## src/rtl/mem_bus_arbiter.sv

```systemverilog
// mem_bus_arbiter
// Shares one single-port memory between the instruction fetch path and the
// load/store unit. Only one memory transaction is in flight at a time; the
// response is steered back to whichever requester owns it. Data accesses win
// arbitration, but after MAX_DATA_STREAK back-to-back data grants with fetch
// waiting, fetch is granted once so the core keeps making forward progress.

module mem_bus_arbiter #(
    parameter int DATA_WIDTH      = 32,
    parameter int ADDR_WIDTH      = 32,
    parameter int MAX_DATA_STREAK = 4
) (
    input  logic                    clk,
    input  logic                    rst,

    // Fetch side
    input  logic                    instr_req_i,
    input  logic [ADDR_WIDTH-1:0]   instr_addr_i,
    output logic                    instr_gnt_o,
    output logic                    instr_rvalid_o,
    output logic [DATA_WIDTH-1:0]   instr_rdata_o,

    // Load/store side
    input  logic                    data_req_i,
    input  logic                    data_we_i,
    input  logic [DATA_WIDTH/8-1:0] data_be_i,
    input  logic [ADDR_WIDTH-1:0]   data_addr_i,
    input  logic [DATA_WIDTH-1:0]   data_wdata_i,
    output logic                    data_gnt_o,
    output logic                    data_rvalid_o,
    output logic [DATA_WIDTH-1:0]   data_rdata_o,

    // Memory side
    output logic                    mem_req_o,
    output logic                    mem_we_o,
    output logic [DATA_WIDTH/8-1:0] mem_be_o,
    output logic [ADDR_WIDTH-1:0]   mem_addr_o,
    output logic [DATA_WIDTH-1:0]   mem_wdata_o,
    input  logic                    mem_gnt_i,
    input  logic                    mem_rvalid_i,
    input  logic [DATA_WIDTH-1:0]   mem_rdata_i,

    // Status
    output logic                    busy_o,
    output logic                    proto_err_o
);

    localparam int BE_WIDTH = DATA_WIDTH / 8;

    // The streak counter is 4 bits wide, which covers the legal 1..15 range.
    localparam logic [3:0] STREAK_MAX = 4'(MAX_DATA_STREAK);

    typedef enum logic [1:0] {
        IDLE     = 2'd0,
        REQ      = 2'd1,
        WAIT_RSP = 2'd2
    } state_e;

    state_e                  state_q,  state_d;
    logic [3:0]              streak_q, streak_d;
    logic                    owner_q,  owner_d;   // 1 = data owns the transaction
    logic [ADDR_WIDTH-1:0]   addr_q,   addr_d;
    logic                    we_q,     we_d;
    logic [BE_WIDTH-1:0]     be_q,     be_d;
    logic [DATA_WIDTH-1:0]   wdata_q,  wdata_d;
    logic                    proto_err_q, proto_err_d;

    logic                    fetch_win_s;
    logic                    data_win_s;

    // Arbitration: data has priority unless the starvation guard has tripped.
    always_comb begin
        fetch_win_s = 1'b0;
        data_win_s  = 1'b0;
        if (instr_req_i && (!data_req_i || (streak_q == STREAK_MAX))) begin
            fetch_win_s = 1'b1;
        end else if (data_req_i) begin
            data_win_s = 1'b1;
        end else begin
            fetch_win_s = 1'b0;
            data_win_s  = 1'b0;
        end
    end

    // State register, holding registers, streak counter and error pulse.
    always_ff @(posedge clk) begin
        if (rst) begin
            state_q     <= IDLE;
            streak_q    <= 4'd0;
            owner_q     <= 1'b0;
            addr_q      <= {ADDR_WIDTH{1'b0}};
            we_q        <= 1'b0;
            be_q        <= {BE_WIDTH{1'b0}};
            wdata_q     <= {DATA_WIDTH{1'b0}};
            proto_err_q <= 1'b0;
        end else begin
            state_q     <= state_d;
            streak_q    <= streak_d;
            owner_q     <= owner_d;
            addr_q      <= addr_d;
            we_q        <= we_d;
            be_q        <= be_d;
            wdata_q     <= wdata_d;
            proto_err_q <= proto_err_d;
        end
    end

    // Next-state logic and all FSM-dependent outputs.
    always_comb begin
        state_d        = state_q;
        streak_d       = streak_q;
        owner_d        = owner_q;
        addr_d         = addr_q;
        we_d           = we_q;
        be_d           = be_q;
        wdata_d        = wdata_q;
        proto_err_d    = 1'b0;

        instr_gnt_o    = 1'b0;
        data_gnt_o     = 1'b0;
        instr_rvalid_o = 1'b0;
        data_rvalid_o  = 1'b0;
        instr_rdata_o  = {DATA_WIDTH{1'b0}};
        data_rdata_o   = {DATA_WIDTH{1'b0}};

        mem_req_o      = 1'b0;
        mem_we_o       = 1'b0;
        mem_be_o       = {BE_WIDTH{1'b0}};
        mem_addr_o     = {ADDR_WIDTH{1'b0}};
        mem_wdata_o    = {DATA_WIDTH{1'b0}};

        case (state_q)
            IDLE: begin
                // Nothing is outstanding, so any response here is spurious.
                proto_err_d = mem_rvalid_i;
                if (fetch_win_s) begin
                    instr_gnt_o = 1'b1;
                    owner_d     = 1'b0;
                    addr_d      = instr_addr_i;
                    we_d        = 1'b0;
                    be_d        = {BE_WIDTH{1'b1}};
                    wdata_d     = {DATA_WIDTH{1'b0}};
                    streak_d    = 4'd0;
                    state_d     = REQ;
                end else if (data_win_s) begin
                    data_gnt_o  = 1'b1;
                    owner_d     = 1'b1;
                    addr_d      = data_addr_i;
                    we_d        = data_we_i;
                    be_d        = data_be_i;
                    wdata_d     = data_wdata_i;
                    // Only count grants that actually made fetch wait.
                    if (instr_req_i && (streak_q != STREAK_MAX)) begin
                        streak_d = streak_q + 4'd1;
                    end else begin
                        streak_d = streak_q;
                    end
                    state_d     = REQ;
                end else begin
                    state_d     = IDLE;
                end
            end

            REQ: begin
                // Present the latched transaction until the memory takes it.
                mem_req_o   = 1'b1;
                mem_we_o    = we_q;
                mem_be_o    = be_q;
                mem_addr_o  = addr_q;
                mem_wdata_o = wdata_q;
                // The request has not been accepted yet, so no response is due.
                proto_err_d = mem_rvalid_i;
                if (mem_gnt_i) begin
                    state_d = WAIT_RSP;
                end else begin
                    state_d = REQ;
                end
            end

            WAIT_RSP: begin
                if (mem_rvalid_i) begin
                    if (owner_q) begin
                        data_rvalid_o  = 1'b1;
                        data_rdata_o   = mem_rdata_i;
                    end else begin
                        instr_rvalid_o = 1'b1;
                        instr_rdata_o  = mem_rdata_i;
                    end
                    state_d = IDLE;
                end else begin
                    state_d = WAIT_RSP;
                end
            end

            default: begin
                state_d = IDLE;
            end
        endcase
    end

    assign busy_o      = (state_q != IDLE);
    assign proto_err_o = proto_err_q;

endmodule

```

## config.mk

```make
export PLATFORM = ihp-sg13g2
export DESIGN_NAME = mem_bus_arbiter
export DESIGN_NICKNAME = d
export VERILOG_FILES = /design/src/rtl/mem_bus_arbiter.sv
export SDC_FILE = /design/constraint.sdc
export NUM_CORES = 1
export LEC_CHECK = 0
export BUFFER_PORTS_ARGS = -buffer_cell sg13g2_buf_2
export CORE_MARGIN = 20
export CORE_UTILIZATION = 35
export DETAILED_ROUTE_END_ITERATION = 7
export HOLD_SLACK_MARGIN = 0.08
export MAX_ROUTING_LAYER = Metal4
export PLACE_DENSITY_LB_ADDON = 0.2
export SYNTH_ARGS = -nofsm -noshare
export SYNTH_HDL_FRONTEND = slang
export SYNTH_SLANG_ARGS = --single-unit
```

## constraint.sdc

```tcl
create_clock -name clk -period 1.1 [get_ports clk]
set_input_delay 0.055 -clock clk [delete_from_list [all_inputs] [get_ports clk]]
set_output_delay 0.055 -clock clk [all_outputs]
set_load 0.03 [all_outputs]
```

# --- Word-level counts from Yosys, hierarchy flattened ---
# Cells that the tools add are included.
totals:
  reg_bits: 77
  latchBits: 0
  ram_bits: 0
  romBits: 0
  in_bits: 139
  output_inout_bits: 140
  wordCells: 69
  memories: 0
op_classes:
  addsub: 1
  n_mul: 0
  n_div: 0
  magnitude_cmp: 0
  eq_ne: 4
  n_shift: 0
  mux: 43
  n_bitwise: 1
  n_reduce_logical: 12
ops:
  columns: ["operator", "count"]
  rows:
  - ["32-bit 2-to-1 mux", 12]
  - ["4-bit 2-to-1 mux", 6]
  - ["1-bit 2-to-1 mux", 22]
  - ["2-bit case mux with 3 select lines", 1]
  - ["2-bit nonzero test", 3]
  - ["4-bit by 1-bit adder with 4-bit output, second input constant", 1]
  - ["4-bit by 3-bit equality test with 1-bit output, second input constant", 1]
  - ["2-bit 2-to-1 mux", 2]
  - ["4-bit by 3-bit inequality test with 1-bit output, second input constant", 1]
  - ["2-bit OR reduction", 2]
  - ["3-bit AND reduction", 1]
  - ["2-bit by 1-bit equality test with 1-bit output, second input constant", 1]
  - ["2-bit equality test, second input constant", 1]
  - ["1-bit logical AND", 2]
  - ["2-bit zero test", 1]
  - ["2-bit AND reduction", 1]
  - ["1-bit zero test", 1]
  - ["1-bit logical OR", 1]
  - ["1-bit NOT", 1]

# --- Longest topological paths before layout ---
# Gate-level depths: netlist of the first run.
depth:
  depth_word: 7
  mapped_depth: 7
  ltp_nobuf: 5

# --- Worst setup path before layout of the first run ---
# No wires, ideal clock.
synth_path:
  path_type: "flip-flop to flip-flop"
  start: "reg state_q[0]"
  end: "reg addr_q[26]"
  setup_ns: 0.138
  t_arrival_ns: 0.845
  required_time_ns: 0.962
  path_slack_ns: 0.117
  path_stages_with_launch: 8
  path_buffers: 3
  synth_period_minus_slack_ns: 0.983
  path_cell_list: "dfrbpq_1 buf_16 nor2_2 and2_1 buf_8 buf_4 o21ai_1 a221oi_1"
synth_via:
  elab_chain_cells: 2
synth_rtl:
  columns: ["element", "line", "source"]
  rows:
  - ["start: declaration", "59", "state_e state_q, state_d;"]
  - ["start signal: assignment", "97", "state_q <= state_d;"]
  - ["2-bit zero test", "132", "case (state_q)"]
  - ["2-bit AND reduction (no source line)", null, null]
  - ["end signal: assignment", "91", "addr_q <= {ADDR_WIDTH{1'b0}};"]
  - ["end signal: assignment", "100", "addr_q <= addr_d;"]
  - ["end: declaration", "62", "logic [ADDR_WIDTH-1:0] addr_q, addr_d;"]
# Every way passes these cells.
# A chain may end at the register's enable or synchronous reset.

# --- Final worst setup path of the first run ---
layout_path:
  start: "reg state_q[0]"
  end: "out data_rdata_o[7]"
layout_via:
  elab_chain_cells: 2
layout_rtl:
  columns: ["element", "line", "source"]
  rows:
  - ["2-bit equality test", "132", null]
  - ["32-bit 2-to-1 mux", "132", null]
  - ["end: declaration", "31", "output logic [DATA_WIDTH-1:0] data_rdata_o,"]
# Every way passes these cells.

==> results of run 1 <==
registers in the layout, summed over array words and instances (netlist names):
signal	flops
addr_q	32
be_q	4
wdata_q	32
streak_q	4
state_q	2
we_q	1
owner_q	1
proto_err_o	1
metrics by stage:
step | utilization | total power, mW
2_1_floorplan | - | 4.751
3_3_place_gp | 0.5218 | 5.213
3_5_place_dp | 0.5218 | 5.220
4_1_cts | 0.7746 | 9.077
5_1_grt | 0.8167 | 9.646
6_report | 0.8167 | 9.407
cells by family after synthesis:
group,count (synthesis)
buffers and inverters,144
and+or+nand+nor,199
other,1
DFF,77
AOI/OAI and AO/OA,117
power by group:
group	total (mW)	switching, mW	internal, mW
sequential	4.17	0.0950	4.08
clock	3.18	0.994	2.18
combinational	2.06	0.840	1.22
total	9.41	1.93	7.48
worst min-delay path: stages (launching register included):
cell	delay, ns
dfrbpq_1	0.17
nand2_1	0.04
o21ai_1	0.04
cells in the mapped netlist, types with 3 or more instances:
library cell,count,area (sq um)
and2_1,138,1252
inv_1,106,577.0
dfrbpq_1,77,3772
o21ai_1,72,653.2
nand2_1,37,268.5
a221oi_1,33,479.0
buf_1,18,130.6
a21oi_1,9,81.65
buf_8,8,188.7
buf_2,5,45.36
buf_4,5,72.58
nor2_1,5,36.29
nor2_2,3,32.66
metal layers:
metal / GRT usage / vias to the layer above / wire [microns] / part of all wire
Metal2: 0.3494 / 3027 / 21910 / 0.58
Metal4: 0.01113 / 0 / 2917 / 0.078
Metal3: 0.1479 / 368 / 12710 / 0.34
Metal1: - / 2809 / - / -
Metal5: - / - / 0 / 0
area by class of cell:
class | instances | area share
clock buffers | 17 | 0.04265
multi-input cells | 316 | 0.1785
clock inverters | 3 | 0.0009295
flip-flops and latches | 77 | 0.2149
inverters | 107 | 0.03356
repair buffers | 505 | 0.4977
tie cells | 77 | 0.03181
worst min path at each step:
stage,endpoint,depth (start not counted)
3_3_place_gp,be_q[0],3
3_5_place_dp,streak_q[1],2
6_report,wdata_q[13],2
2_1_floorplan,be_q[0],2
5_1_grt,addr_q[15],4
4_1_cts,addr_q[16],4
cell usage in the layout, fill, tap and decap left out, drive strengths merged, types with 8 or more instances in the layout:
cell / count
nor2: 8
nand2: 38
o21ai: 72
tiehi: 77
and2: 138
buf: 416
dfrbpq: 77
dlygate4sd3: 106
a21oi: 11
a221oi: 33
inv: 110
timing repair:
item,in CTS,in global routing
setup buffers,21,31
pin swaps,73,19
endpoints found under the setup margin,140,206
gates cloned,0,0
resized for setup,369,115
hold buffers,106,0
hold endpoints to repair,77,0
==> results.sh, run 1 <==
export IMPL_rsz0062_at_grt="yes"
export IMPL_die_area_sq_um=36100
export IMPL_multi_input_area_sq_um=3135
export IMPL_ys_warn_count=1
export IMPL_crit_arrival_ns=1.22
export IMPL_synth_compound_area_frac=0.1592
export IMPL_tns_ns=-18.46
export IMPL_status="finished, violations left"
export IMPL_hold_start="wdata_q[13]"
export IMPL_place_hpwl_mm=19.99
export IMPL_finalCritPeriodShare=1.158
export IMPL_post_synth_cell_area_avg_sq_um=14.64
export IMPL_synth_area_sq_um=7876
export IMPL_power_density_nw_per_um2=535.4
export IMPL_grt_pass1_vias=5766
export IMPL_start_util=0.3661
export IMPL_finalMaxSlewViolations=0
export IMPL_cts_root_buf="buf_8"
export IMPL_rows=38
export IMPL_ctsHtreeMaxLevel=4
export IMPL_synthDistinctLibCells=30
export IMPL_holdCritPathClass="reg2reg"
export IMPL_worst_endpoint_required_ns=1.04
export IMPL_p_leak_nw=540.8
export IMPL_setup_ws_ns=-0.1737
export IMPL_r2r_slack_ns=-0.12
export IMPL_regArea_sq_um=3776
export IMPL_max_slew_margin=0.9235
export IMPL_layout_nets=1240
export IMPL_fmax_mhz=785.1
export IMPL_coreArea_sq_um=21510
export IMPL_crit_family="buffers and inverters"
export IMPL_track_usage=0.1676
export IMPL_synth_comb_area_leader="simple AND/OR/NAND/NOR gates"
export IMPL_synthSimpleGateAreaFrac=0.2251
export IMPL_cp_start_kind="register"
export IMPL_wire_per_inst_microns=34.06
export IMPL_clk_pin_slew_worst_paths_ns=0.03
export IMPL_ys_flop_type="dfrbpq_1"
export IMPL_hold_viol=0
export IMPL_die_y_microns=190.0
export IMPL_r2r_end="addr_q[13]"
export IMPL_tightest_slew_ns=0.1917
export IMPL_path_buf_inv=4
export IMPL_fill_cells=671
export IMPL_viasPerCell=5.630
export IMPL_die_w_microns=190.0
export IMPL_gp_congestion=0.7806
export IMPL_diodes=0
export IMPL_ioPinCount=279
export IMPL_antenna_found_initial=0
export IMPL_crit_end="data_rdata_o[7]"
export IMPL_placed_area_sq_um=11230
export IMPL_ant_nets=0
export IMPL_rr_worst_depth=9
export IMPL_cp_slowest_cell="dfrbpq_2"
export IMPL_drc=0
export IMPL_ys_seq_area_frac=0.4789
export IMPL_dpl_worst_slack_ns=-0.006517
export IMPL_worst_path_stages=7
export IMPL_route_vias_total=6204
export IMPL_report_final_setup_viol=206
export IMPL_r2r_start="state_q[1]"
export IMPL_cpMostUsedCell="buf_8"
export IMPL_synth_xor_area_frac=0
export IMPL_worst_hold_slack_ns=0.2801
export IMPL_drt_iter0_drc=544
export IMPL_cts_buffer_depth=2
export IMPL_cts_inserted_buffers=17
export IMPL_grt_first_pass_wirelength_mm=47.58
export IMPL_cts_tree="built"
export IMPL_finalClockSkew_ns=0.004687
export IMPL_overflow=0
export IMPL_ys_ff_latch=77
export IMPL_layout_drive_gt1_share=0.4083
export IMPL_worstSetupEndpointType="output pin"
export IMPL_wirelength_mm=37.54
export IMPL_violations="fanout limit, setup timing"
export IMPL_path_cells="buf_8 -> nor2_2 -> and3_2 -> buf_8 -> buf_16 -> and2_1 -> buf_8"
export IMPL_dp_cells=928
export IMPL_vdd_drop_max_mv=7.908
export IMPL_drt_pass1_iter_count=4
export IMPL_clk_latency_ns=0.29
export IMPL_area_delta_synth_final_pct=123.1
export IMPL_startpoint="state_q[0]"
export IMPL_cp_slowest_stage_delay_ns=0.20
export IMPL_nWellTaps=0
export IMPL_fin_crit_ns=1.274
export IMPL_synthCells=538
export IMPL_cts_num_sinks=77
export IMPL_synthMuxAreaShare=0
export IMPL_max_cap_violations=0
export IMPL_port_buffers=278
export IMPL_finish_instance_area_sq_um=17570
export IMPL_crit_fanout=8
export IMPL_drv_fanout=1
export IMPL_grt_max_degree=17
export IMPL_critPathKind="reg2out"
export IMPL_fin_cells=1102
Power figures use the tool's default switching activity.
==> run 2: changes to the inputs <==
--- a/config.mk
+++ b/config.mk
@@ -12,6 +12,7 @@
 export HOLD_SLACK_MARGIN = 0.08
 export MAX_ROUTING_LAYER = Metal4
 export PLACE_DENSITY_LB_ADDON = 0.2
+export REMOVE_ABC_BUFFERS = 1
 export SYNTH_ARGS = -nofsm -noshare
 export SYNTH_HDL_FRONTEND = slang
 export SYNTH_SLANG_ARGS = --single-unit
==> run 2 against run 1 <==
Non-clock buffer count down 6. Critical path depth down 1. Hold slack better by 0.00079 ns. Design area down 2.6%. Clock power down 2%. Clock skew up 0.0054 ns. Global-route usage down 1.7 points. Maximum frequency up 2.5%. Largest power group unchanged. Clock-buffer cell count unchanged. Sequential share of layout area up 0.59 points. The flow still finishes with violations (fanout limit, setup timing). Core utilization down 2.1 points. Sequential power about the same.
==> results.sh, run 2 (synthesis gave the netlist of run 1 again) <==
export IMPL_status="finished, violations left"
export IMPL_violations="fanout limit, setup timing"
export IMPL_cts_root_buf="buf_8"
export IMPL_area_delta_synth_final_pct=117.2
export IMPL_die_w_microns=190.0
export IMPL_drt_pass1_iter_count=5
export IMPL_multi_input_area_sq_um=3094
export IMPL_port_buffers=278
export IMPL_drc=0
export IMPL_final_cell_mix="buf_8 (171), buf_2 (162), inv_1 (108)"
export IMPL_layout_nets=1234
export IMPL_layout_drive_gt1_share=0.3841
export IMPL_path_cells="inv_4 -> nor4_2 -> buf_8 -> buf_2 -> and2_1 -> buf_4"
export IMPL_cp_start_kind="register"
export IMPL_fin_cells=1096
export IMPL_p_leak_nw=544.2
export IMPL_worstSetupEndpointType="output pin"
export IMPL_dr_wl_metal4_mm=1.862
export IMPL_layout_commonest_cell="buf_8"
export IMPL_track_usage=0.1502
export IMPL_viasPerCell=5.312
export IMPL_diodes=0
export IMPL_start_util=0.3661
export IMPL_finish_instance_area_sq_um=17110
export IMPL_wire_per_inst_microns=30.12
export IMPL_finalMaxSlewViolations=0
export IMPL_cts_inserted_buffers=17
export IMPL_finalClockSkew_ns=0.01004
export IMPL_ioPinCount=279
export IMPL_report_final_setup_viol=154
export IMPL_tightest_slew_ns=0.2283
export IMPL_rsz0062_at_grt="yes"
export IMPL_regArea_sq_um=3778
export IMPL_fin_crit_ns=1.242
export IMPL_worst_hold_slack_ns=0.2809
export IMPL_ant_nets=0
export IMPL_cts_buffer_depth=2
export IMPL_dp_cells=935
export IMPL_fill_cells=743
export IMPL_highest_layer="Metal4"
export IMPL_crit_fanout=7
export IMPL_crit_family="buffers and inverters"
export IMPL_hold_viol=0
export IMPL_path_buf_inv=4
export IMPL_holdCritPathClass="reg2reg"
export IMPL_dpl_worst_slack_ns=0.009811
export IMPL_wl_metal3_mm=12.43
export IMPL_max_slew_margin=0.9089
export IMPL_antenna_found_initial=0
export IMPL_crit_arrival_ns=1.19
export IMPL_finalCritPeriodShare=1.129
export IMPL_p_total_mw=9.181
export IMPL_rows=38
export IMPL_cts_num_sinks=77
export IMPL_clk_pin_slew_worst_paths_ns=0.03
export IMPL_die_area_sq_um=36100
export IMPL_wirelength_mm=33.01
export IMPL_placed_area_sq_um=11330
export IMPL_grt_first_pass_wirelength_mm=43.40
export IMPL_cp_slowest_cell="dfrbpq_2"
export IMPL_coreArea_sq_um=21510
export IMPL_reg_top3="addr_q (32), wdata_q (32)"
export IMPL_drv_fanout=1
export IMPL_setup_ws_ns=-0.1423
export IMPL_cp_slowest_stage_delay_ns=0.21
export IMPL_grt_max_degree=17
export IMPL_finish_utilization=0.7954
export IMPL_overflow=0
export IMPL_place_hpwl_mm=19.69
export IMPL_grt_pass1_vias=5564
export IMPL_wl_metal2_mm=18.71
export IMPL_worst_endpoint_required_ns=1.04
export IMPL_critPathKind="reg2out"
export IMPL_tns_ns=-11.92
export IMPL_route_vias_total=5822
export IMPL_cts_tree="built"
export IMPL_vdd_drop_max_mv=12.22
export IMPL_gp_congestion=0.7371
export IMPL_die_y_microns=190.0
export IMPL_nWellTaps=0
export IMPL_drt_iter0_drc=480
export IMPL_fmax_mhz=805.0
export IMPL_power_density_nw_per_um2=536.6
export IMPL_ctsHtreeMaxLevel=4
export IMPL_max_cap_violations=0
export IMPL_clk_latency_ns=0.29
run 2: cell types whose count changed in the layout (fill, tap and decap cells not counted), moves of 4 or more:
| cell | delta |
|---|---|
| and2_1 | +25 |
| and2_2 | -25 |
| buf_16 | -6 |
| buf_2 | +9 |
| buf_4 | +4 |
| buf_8 | -12 |
run 2: final cells by class:
class	count	share of cell area
Timing Repair Buffer	499	0.4863
Sequential cell	77	0.2208
Multi-Input combinational cell	316	0.1808
Clock buffer	17	0.04380
Inverter	107	0.03468
Tie cell	77	0.03266
Clock inverter	3	0.0009544
run 2: report_power, final:
group / internal [mW] / switching, mW / total, mW
logic: 1.10 / 0.783 / 1.88
clock network: 2.18 / 0.952 / 3.13
registers: 4.08 / 0.0905 / 4.17
total: 7.35 / 1.83 / 9.18
run 2: worst min-delay path, delay by kind of cell, from the launching register on:
family           cells  cell delay (ns)
AO/OA/AOI/OAI        1             0.04
flip-flops           1             0.17
AND/OR/NAND/NOR      1             0.03
run 2: repair_timing:
item                                    in CTS  in global routing
pin swaps                                   44                 49
endpoints found under the setup margin     140                189
resized for setup                          244                173
hold endpoints to repair                    77                  0
hold buffers                               106                  0
cloned                                       0                  0
setup buffers                               22                 17
run 2: metal layers:
layer / global-route usage / up-vias
Metal1: - / 2807
Metal2: 0.2961 / 2756
Metal3: 0.1487 / 259
Metal4: 0.006182 / 0
Metal5: - / -
run 2: worst paths after layout:
path	end	from	slack, ns	cells after the start
setup / recovery	instr_rdata_o[0]	state_q[1]	-0.14	6
hold / removal	we_q	we_q	0.28	2
setup reg to reg	addr_q[2]	state_q[1]	-0.11	8
hold reg to reg	we_q	we_q	0.28	2
==> run 3: changes to the inputs <==
--- a/config.mk
+++ b/config.mk
@@ -5,7 +5,7 @@
 export SDC_FILE = /design/constraint.sdc
 export NUM_CORES = 1
 export LEC_CHECK = 0
-export BUFFER_PORTS_ARGS = -buffer_cell sg13g2_buf_2
+export BUFFER_PORTS_ARGS = -buffer_cell sg13g2_buf_4
 export CORE_MARGIN = 20
 export CORE_UTILIZATION = 35
 export DETAILED_ROUTE_END_ITERATION = 7
==> run 3 against run 2 <==
Hold slack barely moved. Critical path depth rose by 3. Critical path type is now reg2reg. Clock skew fell by 0.0053 ns. Largest power group unchanged. Flip-flop and latch count did not move. Worst setup slack got worse by 0.048 ns. Maximum frequency fell by 3.7%. The run still ends with fanout limit, setup timing unresolved.
==> results.sh, run 3 (synthesis gave the netlist of run 1 again) <==
export IMPL_p_total_mw=9.179
export IMPL_critPathKind="reg2reg"
export IMPL_grt_max_degree=17
export IMPL_finalClockSkew_ns=0.004747
export IMPL_placed_area_sq_um=12570
export IMPL_reg_top3="addr_q (32), wdata_q (32)"
export IMPL_r2r_end="addr_q[6]"
export IMPL_hold_viol=0
export IMPL_use_metal2=0.3316
export IMPL_rsz0062_at_grt="yes"
export IMPL_power_internal_mw=7.337
export IMPL_clk_latency_ns=0.29
export IMPL_violations="fanout limit, setup timing"
export IMPL_crit_arrival_ns=1.42
export IMPL_startpoint="state_q[1]"
export IMPL_status="finished, violations left"
export IMPL_antenna_found_initial=0
export IMPL_die_y_microns=190.0
export IMPL_gr_usage_metal3=0.1523
export IMPL_grt_first_pass_wirelength_mm=47.33
export IMPL_grt_pass1_vias=5929
export IMPL_fill_cells=713
export IMPL_drv_fanout=1
export IMPL_area_delta_synth_final_pct=120.5
export IMPL_ant_nets=0
export IMPL_holdCritPathClass="reg2reg"
export IMPL_cp_start_kind="register"
export IMPL_layout_drive_gt1_share=0.3934
export IMPL_ctsHtreeMaxLevel=4
export IMPL_cts_num_sinks=77
export IMPL_cts_root_buf="buf_8"
export IMPL_p_comb_frac=0.202
export IMPL_hold_start="wdata_q[25]"
export IMPL_tightest_slew_ns=0.2163
export IMPL_wire_per_inst_microns=31.59
export IMPL_crit_fanout=8
export IMPL_track_usage=0.1632
export IMPL_busiest_layer="Metal2"
export IMPL_wirelength_mm=34.37
export IMPL_vdd_drop_max_mv=8.311
export IMPL_r2r_start="state_q[1]"
export IMPL_layout_nets=1226
export IMPL_drt_iter0_drc=472
export IMPL_power_density_nw_per_um2=528.5
export IMPL_overflow=0
export IMPL_cts_buffer_depth=2
export IMPL_worst_endpoint_required_ns=1.23
export IMPL_diodes=0
export IMPL_worstSetupEndpointType="register"
export IMPL_layout_commonest_cell="buf_8"
export IMPL_rr_worst_depth=9
export IMPL_nWellTaps=0
export IMPL_max_cap_violations=0
export IMPL_start_util=0.3661
export IMPL_port_buffers=278
export IMPL_die_w_microns=190.0
export IMPL_ioPinCount=279
export IMPL_fin_crit_ns=1.291
export IMPL_viasPerCell=5.297
export IMPL_setup_ws_ns=-0.1906
export IMPL_finish_instance_area_sq_um=17370
export IMPL_min_to="wdata_q[25]"
export IMPL_route_vias_total=5763
export IMPL_final_cell_mix="buf_8 (168), buf_4 (151), inv_1 (108)"
export IMPL_use_metal4=0.008902
export IMPL_dpl_worst_slack_ns=-0.03986
export IMPL_report_final_setup_viol=168
export IMPL_gp_congestion=0.7376
export IMPL_cts_inserted_buffers=17
export IMPL_die_area_sq_um=36100
export IMPL_max_slew_margin=0.9138
export IMPL_min_path_cells=2
export IMPL_cts_tree="built"
export IMPL_p_leak_nw=536.9
export IMPL_p_seq_frac=0.455
export IMPL_drc=0
export IMPL_p_clk_frac=0.343
export IMPL_rows=38
export IMPL_fmax_mhz=774.8
export IMPL_finalCritPeriodShare=1.173
export IMPL_clk_pin_slew_worst_paths_ns=0.03
export IMPL_finalMaxSlewViolations=0
export IMPL_tns_ns=-11.39
export IMPL_r2r_slack_ns=-0.19
export IMPL_place_hpwl_mm=21.47
export IMPL_coreArea_sq_um=21510
export IMPL_switching_share=0.2006
export IMPL_power_switching_mw=1.841
export IMPL_drt_pass1_iter_count=6
-- run 3: changes by cell type in the layout (fill, tap and decap cells not counted), sizes merged --
cell / previous run / this run
buf: 410 / 401
dlygate4sd3: 106 / 107
-- run 3: worst max-delay path by stage --
stage	to	slack, ns	depth (start not counted)
2_1_floorplan	mem_addr_o[0]	-0.86	2
3_3_place_gp	addr_q[20]	0.05	6
3_5_place_dp	addr_q[8]	-0.04	6
4_1_cts	mem_addr_o[25]	-0.10	6
5_1_grt	addr_q[6]	-0.31	9
6_report	addr_q[6]	-0.19	9
-- run 3: repair_timing --
item                                    in CTS  in global routing
resized for setup                          220                 75
pin swaps                                   84                 14
hold buffers                               107                  0
endpoints found under the hold margin       77                  0
setup buffers                               26                 14
endpoints found under the setup margin     147                209
-- run 3: final cells by class --
cell class              instances  area (sq um)  area share
clock inverters                 3         16.33   0.0009402
multi-input cells             316          3135      0.1805
flip-flops and latches         77          3778      0.2175
inverters                     107         589.7     0.03395
clock buffers                  17         749.3     0.04315
repair buffers                491          8540      0.4917
tie cells                      77         558.8     0.03218
-- run 3: per-stage QoR --
stage	util	hold WS, ns	std cells
after floorplan	-	0.1077	577
after global placement	0.5845	0.2184	922
after detailed placement	0.5845	0.2285	922
after CTS	0.7902	0.2835	1075
after global routing	0.8074	0.3015	1088
final	0.8074	0.2813	1088
-- run 3: critical path, stage by stage (launching register included) --
cell and delay [ns]:
dfrbpq_2 0.19, buf_2 0.10, nor2_2 0.08, buf_1 0.09, buf_2 0.08, and2_2 0.14
buf_8 0.10, buf_8 0.08, o21ai_1 0.11, a221oi_1 0.16
-- run 3: power groups by stage --
stage / Sequential [mW] / Combinational, mW / Clock [mW]
after floorplan: 4.16 / 0.488 / 0
after global placement: 4.19 / 1.14 / 0
after detailed placement: 4.19 / 1.16 / 0
after CTS: 4.16 / 1.70 / 3.18
after global routing: 4.19 / 1.95 / 3.28
final: 4.17 / 1.86 / 3.15
-- run 3: layer usage --
metal / routed length [microns] / part of all wire
Metal2: 19630 / 0.57
Metal3: 12300 / 0.36
Metal4: 2435 / 0.071
Metal5: 0 / 0
